**src/rtl/dmem_responder.sv**
```systemverilog
// dmem_responder
//   Memory-side responder for a core load/store port. One request is accepted per handshake
//   while idle; after WAIT_CYCLES wait states the access executes on a little-endian word
//   array and a single-cycle response strobe is returned.
//
// Optional feature macro: DMEM_ERR_EN
//   defined   : misaligned H/W accesses and funct3 in {011,110,111} return rsp_err = 1,
//               rsp_rdata = 0, and never write the array.
//   undefined : addresses are aligned down to the access size, illegal funct3 acts as a
//               word access, rsp_err is always 0.
//
// Ports
//   clk        global clock
//   reset      asynchronous, active-high reset
//   req_valid  request present
//   req_ready  responder can accept a request (idle)
//   req_we     store request
//   req_re     load request
//   req_addr   byte address
//   req_wdata  store data, right-aligned
//   req_funct3 access size/sign: 000 B, 001 H, 010 W, 100 BU, 101 HU
//   rsp_valid  one-cycle response strobe
//   rsp_rdata  extended load data (0 for stores and errors)
//   rsp_err    access error
//   busy       request in flight
module dmem_responder #(
    parameter int unsigned DATA_W      = 32,
    parameter int unsigned DM_ADDRESS  = 9,
    parameter int unsigned WAIT_CYCLES = 1
) (
    input  logic                  clk,
    input  logic                  reset,
    input  logic                  req_valid,
    output logic                  req_ready,
    input  logic                  req_we,
    input  logic                  req_re,
    input  logic [DM_ADDRESS-1:0] req_addr,
    input  logic [DATA_W-1:0]     req_wdata,
    input  logic [2:0]            req_funct3,
    output logic                  rsp_valid,
    output logic [DATA_W-1:0]     rsp_rdata,
    output logic                  rsp_err,
    output logic                  busy
);

    localparam int unsigned DEPTH    = 2 ** (DM_ADDRESS - 2);
    localparam bit          NO_WAIT  = (WAIT_CYCLES == 0);
    localparam logic [3:0]  CNT_INIT = (WAIT_CYCLES == 0) ? 4'd0 : 4'(WAIT_CYCLES - 1);

    localparam logic [1:0] ST_IDLE = 2'd0;
    localparam logic [1:0] ST_WAIT = 2'd1;
    localparam logic [1:0] ST_RESP = 2'd2;

    logic [1:0]            state_q, state_d;
    logic [3:0]            cnt_q, cnt_d;
    logic [DM_ADDRESS-1:0] addr_q, addr_d;
    logic [DATA_W-1:0]     wdata_q, wdata_d;
    logic [2:0]            funct3_q, funct3_d;
    logic                  we_q, we_d;
    logic [DATA_W-1:0]     rdata_q, rdata_d;
    logic                  err_q, err_d;

    logic capture;
    logic exec;

    logic [31:0] mem [DEPTH];

    // ---------------------------------------------------------------------------------------
    // Control FSM
    // ---------------------------------------------------------------------------------------
    always_comb begin
        state_d = state_q;
        cnt_d   = cnt_q;
        capture = 1'b0;
        exec    = 1'b0;
        case (state_q)
            ST_IDLE: begin
                if (req_valid) begin
                    capture = 1'b1;
                    // A handshake with neither we nor re is consumed silently.
                    if (req_we || req_re) begin
                        if (NO_WAIT) begin
                            state_d = ST_RESP;
                            exec    = 1'b1;
                        end else begin
                            state_d = ST_WAIT;
                            cnt_d   = CNT_INIT;
                        end
                    end
                end
            end
            ST_WAIT: begin
                if (cnt_q == 4'd0) begin
                    state_d = ST_RESP;
                    exec    = 1'b1;
                end else begin
                    cnt_d = cnt_q - 4'd1;
                end
            end
            ST_RESP: begin
                state_d = ST_IDLE;
            end
            default: begin
                state_d = ST_IDLE;
            end
        endcase
    end

    // ---------------------------------------------------------------------------------------
    // Execution operands: with zero wait states the access runs on the accept edge, so the
    // live request is used; otherwise the latched copy is used.
    // ---------------------------------------------------------------------------------------
    logic                  sel_live;
    logic [DM_ADDRESS-1:0] x_addr;
    logic [DATA_W-1:0]     x_wdata;
    logic [2:0]            x_funct3;
    logic                  x_we;
    logic [DM_ADDRESS-3:0] x_idx;
    logic [1:0]            x_lane;
    logic                  x_err;

    assign sel_live = (state_q == ST_IDLE);
    assign x_addr   = sel_live ? req_addr   : addr_q;
    assign x_wdata  = sel_live ? req_wdata  : wdata_q;
    assign x_funct3 = sel_live ? req_funct3 : funct3_q;
    assign x_we     = sel_live ? req_we     : we_q;
    assign x_idx    = x_addr[DM_ADDRESS-1:2];
    assign x_lane   = x_addr[1:0];

`ifdef DMEM_ERR_EN
    logic x_misaligned;
    logic x_illegal;

    always_comb begin
        x_misaligned = 1'b0;
        case (x_funct3[1:0])
            2'b01:   x_misaligned = x_lane[0];
            2'b10:   x_misaligned = (x_lane != 2'b00);
            default: x_misaligned = 1'b0;
        endcase
    end

    assign x_illegal = (x_funct3 == 3'b011) || (x_funct3 == 3'b110) || (x_funct3 == 3'b111);
    assign x_err     = x_misaligned || x_illegal;
`else
    assign x_err = 1'b0;
`endif

    // ---------------------------------------------------------------------------------------
    // Store path: byte enables and lane-replicated write data
    // ---------------------------------------------------------------------------------------
    logic [3:0]  wr_be;
    logic [31:0] wr_data;
    logic        mem_we;

    always_comb begin
        wr_be   = 4'b1111;
        wr_data = x_wdata;
        case (x_funct3[1:0])
            2'b00: begin
                wr_be   = 4'b0001 << x_lane;
                wr_data = {4{x_wdata[7:0]}};
            end
            2'b01: begin
                // Half lane chosen by addr[1] only, which aligns odd addresses down.
                wr_be   = x_lane[1] ? 4'b1100 : 4'b0011;
                wr_data = {2{x_wdata[15:0]}};
            end
            default: begin
                wr_be   = 4'b1111;
                wr_data = x_wdata;
            end
        endcase
    end

    // reset gating only matters for the zero-wait build, where exec comes straight from IDLE.
    assign mem_we = exec && x_we && !x_err && !reset;

    always_ff @(posedge clk) begin
        if (mem_we) begin
            for (int i = 0; i < 4; i++) begin
                if (wr_be[i]) begin
                    mem[x_idx][8*i +: 8] <= wr_data[8*i +: 8];
                end
            end
        end
    end

    // ---------------------------------------------------------------------------------------
    // Load path: lane select and extension
    // ---------------------------------------------------------------------------------------
    logic [31:0] rd_word;
    logic [7:0]  rd_byte;
    logic [15:0] rd_half;
    logic [31:0] ld_data;

    assign rd_word = mem[x_idx];
    assign rd_half = x_lane[1] ? rd_word[31:16] : rd_word[15:0];

    always_comb begin
        rd_byte = rd_word[7:0];
        case (x_lane)
            2'd0:    rd_byte = rd_word[7:0];
            2'd1:    rd_byte = rd_word[15:8];
            2'd2:    rd_byte = rd_word[23:16];
            default: rd_byte = rd_word[31:24];
        endcase
    end

    always_comb begin
        ld_data = rd_word;
        case (x_funct3)
            3'b000:  ld_data = {{24{rd_byte[7]}}, rd_byte};
            3'b001:  ld_data = {{16{rd_half[15]}}, rd_half};
            3'b100:  ld_data = {24'd0, rd_byte};
            3'b101:  ld_data = {16'd0, rd_half};
            default: ld_data = rd_word;
        endcase
    end

    // ---------------------------------------------------------------------------------------
    // Request latch and response registers (response fields hold until the next access)
    // ---------------------------------------------------------------------------------------
    always_comb begin
        addr_d   = capture ? req_addr   : addr_q;
        wdata_d  = capture ? req_wdata  : wdata_q;
        funct3_d = capture ? req_funct3 : funct3_q;
        we_d     = capture ? req_we     : we_q;
        rdata_d  = rdata_q;
        err_d    = err_q;
        if (exec) begin
            rdata_d = (x_we || x_err) ? '0 : ld_data;
            err_d   = x_err;
        end
    end

    always_ff @(posedge clk or posedge reset) begin
        if (reset) begin
            state_q  <= ST_IDLE;
            cnt_q    <= 4'd0;
            addr_q   <= '0;
            wdata_q  <= '0;
            funct3_q <= 3'd0;
            we_q     <= 1'b0;
            rdata_q  <= '0;
            err_q    <= 1'b0;
        end else begin
            state_q  <= state_d;
            cnt_q    <= cnt_d;
            addr_q   <= addr_d;
            wdata_q  <= wdata_d;
            funct3_q <= funct3_d;
            we_q     <= we_d;
            rdata_q  <= rdata_d;
            err_q    <= err_d;
        end
    end

    assign req_ready = (state_q == ST_IDLE);
    assign rsp_valid = (state_q == ST_RESP);
    assign busy      = (state_q != ST_IDLE);
    assign rsp_rdata = rdata_q;
    assign rsp_err   = err_q;

endmodule

```
**config.mk**
```make
export PLATFORM = ihp-sg13g2
export DESIGN_NAME = dmem_responder
export DESIGN_NICKNAME = d
export VERILOG_FILES = /design/src/rtl/dmem_responder.sv
export SDC_FILE = /design/constraint.sdc
export NUM_CORES = 2
export LEC_CHECK = 0
export ABC_AREA = 1
export CORE_MARGIN = 20
export CORE_UTILIZATION = 50
export CTS_CLUSTER_DIAMETER = 120
export DETAILED_ROUTE_END_ITERATION = 16
export DONT_BUFFER_PORTS = 1
export PLACE_DENSITY = 0.72
export REMOVE_ABC_BUFFERS = 1
export SLEW_MARGIN = 0
export SYNTH_ARGS = -nofsm -noshare
export SYNTH_HDL_FRONTEND = slang
export SYNTH_SLANG_ARGS = --single-unit
```
**constraint.sdc**
```tcl
create_clock -name clk -period 2.4 [get_ports clk]
set_input_delay 0.36 -clock clk [delete_from_list [all_inputs] [get_ports clk]]
set_output_delay 0.36 -clock clk [all_outputs]
set_load 0.01 [all_outputs]
```
==> flow_summary_export.csv <==
group,metric,value,unit
pwr,p_sw_share,20.0,%
placed_design,dpl_cell_area,0.421,mm²
grt,antenna_found_initial,25,
floorplan,fp.dieH,885,µm
logic_synthesis,synth_area_leaders,"dfrbpq_1, nand2_1, o21ai_1",
sta,rsz0062_at_grt,"true",
cts,clk_path_buf_depth,5,
placed_design,dpl.cell_count,26894,
sta,drv_fanout,4,
setup_path,cp_max_fo,8,
grt,grt_pass1_vias,168979,
sta,fin_ws,-741,ps
grt,grt_max_degree,17,
detailed_routing,dr_wl_metal3,456000,µm
grt,overflow,0,
detailed_routing,dr.first_iter.drc_count,16176,
pwr,seqPwrFrac,51.5,%
sta,fmax,318,MHz
detailed_routing,vias,178509,
logic_synthesis,yosysWarnings,1,
detailed_routing,viasPerCell,6.41,
pwr,clkPwrFrac,35.7,%
run,maxCapViolCount,0,
detailed_routing,drt_wl_total,1050000,µm
floorplan,fp.coreArea,0.709,mm²
logic_synthesis,synth_common_cells,"nand2_1, o21ai_1, dfrbpq_1",
logic_synthesis,ys_ff_latch,4179,
pwr,ir_drop,0.0161,V
sta,period_share,131,%
pwr,power_leakage,19.3,µW
detailed_routing,wl_per_cell,37.8,µm
placed_design,dpl.hpwl,826000,µm
grt,grt_pass1_wl,1460000,µm
placed_design,portBuffers,0,
placed_design,place_worst_setup_slack,-1250,ps
min_path,hp-class,"in2reg",
detailed_routing,ant_nets,0,
logic_synthesis,synthMostInstantiatedCell,"nand2_1",
cts,numCtsBuffers,722,
setup_path,worst_ep_arrival_time,3590,ps
outcome,status,"finished, violations left",
sta,max_slew_margin,77.2,%
floorplan,die_w,885,µm
logic_synthesis,seq_area_frac_synth,57.4,%
cts,htreeDepth,7,
final_layout,fin_cells,27845,
final_layout,final_nets,27838,
grt,grt_use_total,16.6,%
floorplan,die_area,0.782,mm²
sta,finalHoldViolCount,0,
cts,clkTransAtPathRegs,30,ps
logic_synthesis,syn_avg_cell_area,17.7,µm²
sta,fin_skew,33.1,ps
pwr,power.internal,151000,µW
logic_synthesis,synth_top_area_share,57.4,%
logic_synthesis,yosysTopAreaCell,"dfrbpq_1",
logic_synthesis,syn_area,0.357,mm²
final_layout,syn_to_final_growth,29.2,%
pwr,p_sw,37700,µW
detailed_routing,wl_metal2,453000,µm
pwr,p_per_area,409,mW/mm²
sta,setup_violations,3049,
setup_path,worstSetupEndpointType,"flop",
floorplan,num_io_pins,85,
sta,finalWorstPathRequiredPeriod,3140,ps
placed_design,place.gp.congestion,0.588,
detailed_routing,drcViolationCount,0,
detailed_routing,drt_first_pass_iters,5,
cts,cts_sinks,4179,
final_layout,drive_above_1_share,17.2,%
floorplan,num_rows,222,
outcome,violations,"max-fanout violations, negative setup slack",
setup_path,startpoint_type,"flop",
pwr,pwr-share-comb,12.7,%
sta,drv_slew,0,
sta,tightest_slew,572,ps
setup_path,critical_path_class,"reg2reg",
detailed_routing,dr_wl_metal4,126000,µm
setup_path,cp.required,2850,ps
floorplan,taps,0,
logic_synthesis,ys_types,35,
final_layout,final_area,0.461,mm²
floorplan,initial_core_util,50.3,%
cts,clkLatencyLatePin,580,ps
cts,cts-root-buf,"buf_16",
cts,cts_tree,"built",
logic_synthesis,netlist_instances,20091,
logic_synthesis,ys.flop_type,"dfrbpq_1",
==> what timing repair did <==
item                       in CTS  in global routing
hold buffers                   46                  2
pin swaps                     120                120
setup endpoints to repair    4127               4096
setup buffers                  83                 65
hold endpoints to repair       46                  1
gates resized for setup       350                238
==> flip-flops by register name, indices dropped and copies added (netlist names) <==
register,count
funct3_q,3
rsp_rdata,32
addr_q,9
we_q,1
state_q,2
wdata_q,32
cnt_q,4
mem,4096
==> power by group through the flow <==
stage / combinational (µW) / sequential [µW] / clock [µW]
5_1_grt: 25000 / 97100 / 69300
3_3_place_gp: 22100 / 97700 / 0
2_1_floorplan: 5920 / 97600 / 0
6_report: 24000 / 97100 / 67300
3_5_place_dp: 22300 / 97800 / 0
4_1_cts: 23000 / 97000 / 66800
==> kinds of logic (layout without fill, tap and decap cells) <==
| group | count (synthesis) | count (layout) | synth area share, % |
|---|---|---|---|
| DFF | 4179 | 4179 | 57.4 |
| xor gates and xnor gates | 1 | 1 | 0.00407 |
| and+or+nand+nor | 7020 | 7020 | 15.1 |
| buffers and inverters | 2497 | 6117 | 10.1 |
| muxes | 40 | 40 | 0.204 |
| other | 2 | 4136 | 0.00407 |
| AOI/OAI and AO/OA | 6352 | 6352 | 17.1 |
==> layout by cell type, fill, tap and decap left out, types with 3 or more instances in the layout <==
cell type      instances
nor2b_1               81
nor3_2                15
and2_1               340
nand2b_2               3
nor3_1                 8
a21o_1                 3
and4_1                16
inv_1                294
buf_16               894
or2_1                  4
nand2_1             5433
nand3b_1               5
a21oi_2               32
a22oi_1             1763
nor2_2               160
buf_2                761
nand2b_1              13
buf_1               1454
tiehi               4096
nand4_1              241
o21ai_1             4412
buf_4               1523
nand3_1              182
a21oi_1               90
dfrbpq_1            4177
nor4_2                 3
buf_8               1115
inv_2                 15
nand2_2              228
a221oi_1              52
nor2_1               275
antennanp             39
nor2b_2                8
mux2_1                40
dlygate4sd3_1         48
nor4_1                 5
inv_4                 12
==> worst max-delay path, cell delays in order, from the launching register on <==
cell	delay (ps)
dfrbpq_2	190
nor2_2	150
buf_8	130
nand2_2	40
o21ai_1	90
buf_2	150
nor3_2	70
buf_8	110
buf_8	100
buf_8	100
buf_4	120
buf_2	110
a22oi_1	80
nand4_1	480
a22oi_1	210
and2_1	160
nand3_1	130
buf_4	130
buf_8	80
a22oi_1	110
buf_2	130
nand2_2	50
nand2_2	40
nand2_2	40
==> cell type report <==
class                      instances  area (µm²)
sequential                      4179      205000
clock buffer                     739       33500
multi-input combinational      13413      117000
clock inverter                     2        12.7
timing repair buffer            5056       73700
fill                           32762      248000
inverter                         320        1850
tie                             4097       29700
antenna                           39         212
==> path summary, 6_finish.rpt <==
path | from | to | slack (ps) | cells past startpoint
worst max-delay path | state_q[0]$_DFFE_PP0P_ | rsp_rdata[8]$_DFFE_PP0P_ | -740 | 23
worst min-delay path | req_funct3[1] | rsp_rdata[15]$_DFFE_PP0P_ | 240 | 7
worst max register to register | state_q[0]$_DFFE_PP0P_ | rsp_rdata[8]$_DFFE_PP0P_ | -740 | 23
worst min register to register | cnt_q[3]$_DFFE_PP0P_ | cnt_q[3]$_DFFE_PP0P_ | 280 | 2
max in group asynchronous | reset | wdata_q[1]$_DFFE_PP0P_ | 1520 | 3
min in group asynchronous | reset | rsp_rdata[15]$_DFFE_PP0P_ | 460 | 1
==> through the flow <==
step,util [%],power (µW),TNS (ps),hold slack [ps]
detailed placement,59.5,120000,-1249110,263
global placement,59.5,120000,-1050100,255
floorplan,-,103000,-,246
CTS,64.7,187000,-626420,14.7
global route,65.0,191000,-709710,3.18
finish,65.0,188000,-337390,243
==> layer usage <==
layer   global-route usage (%)  vias to the layer above  share of wire, %
Metal3                    26.5                    10678                43
Metal1                       -                    83287                 -
Metal2                    36.7                    84013                43
Metal5                   0.738                        -               1.5
Metal4                    3.61                      531                12
No activity file was read; power rests on OpenSTA's default activity.
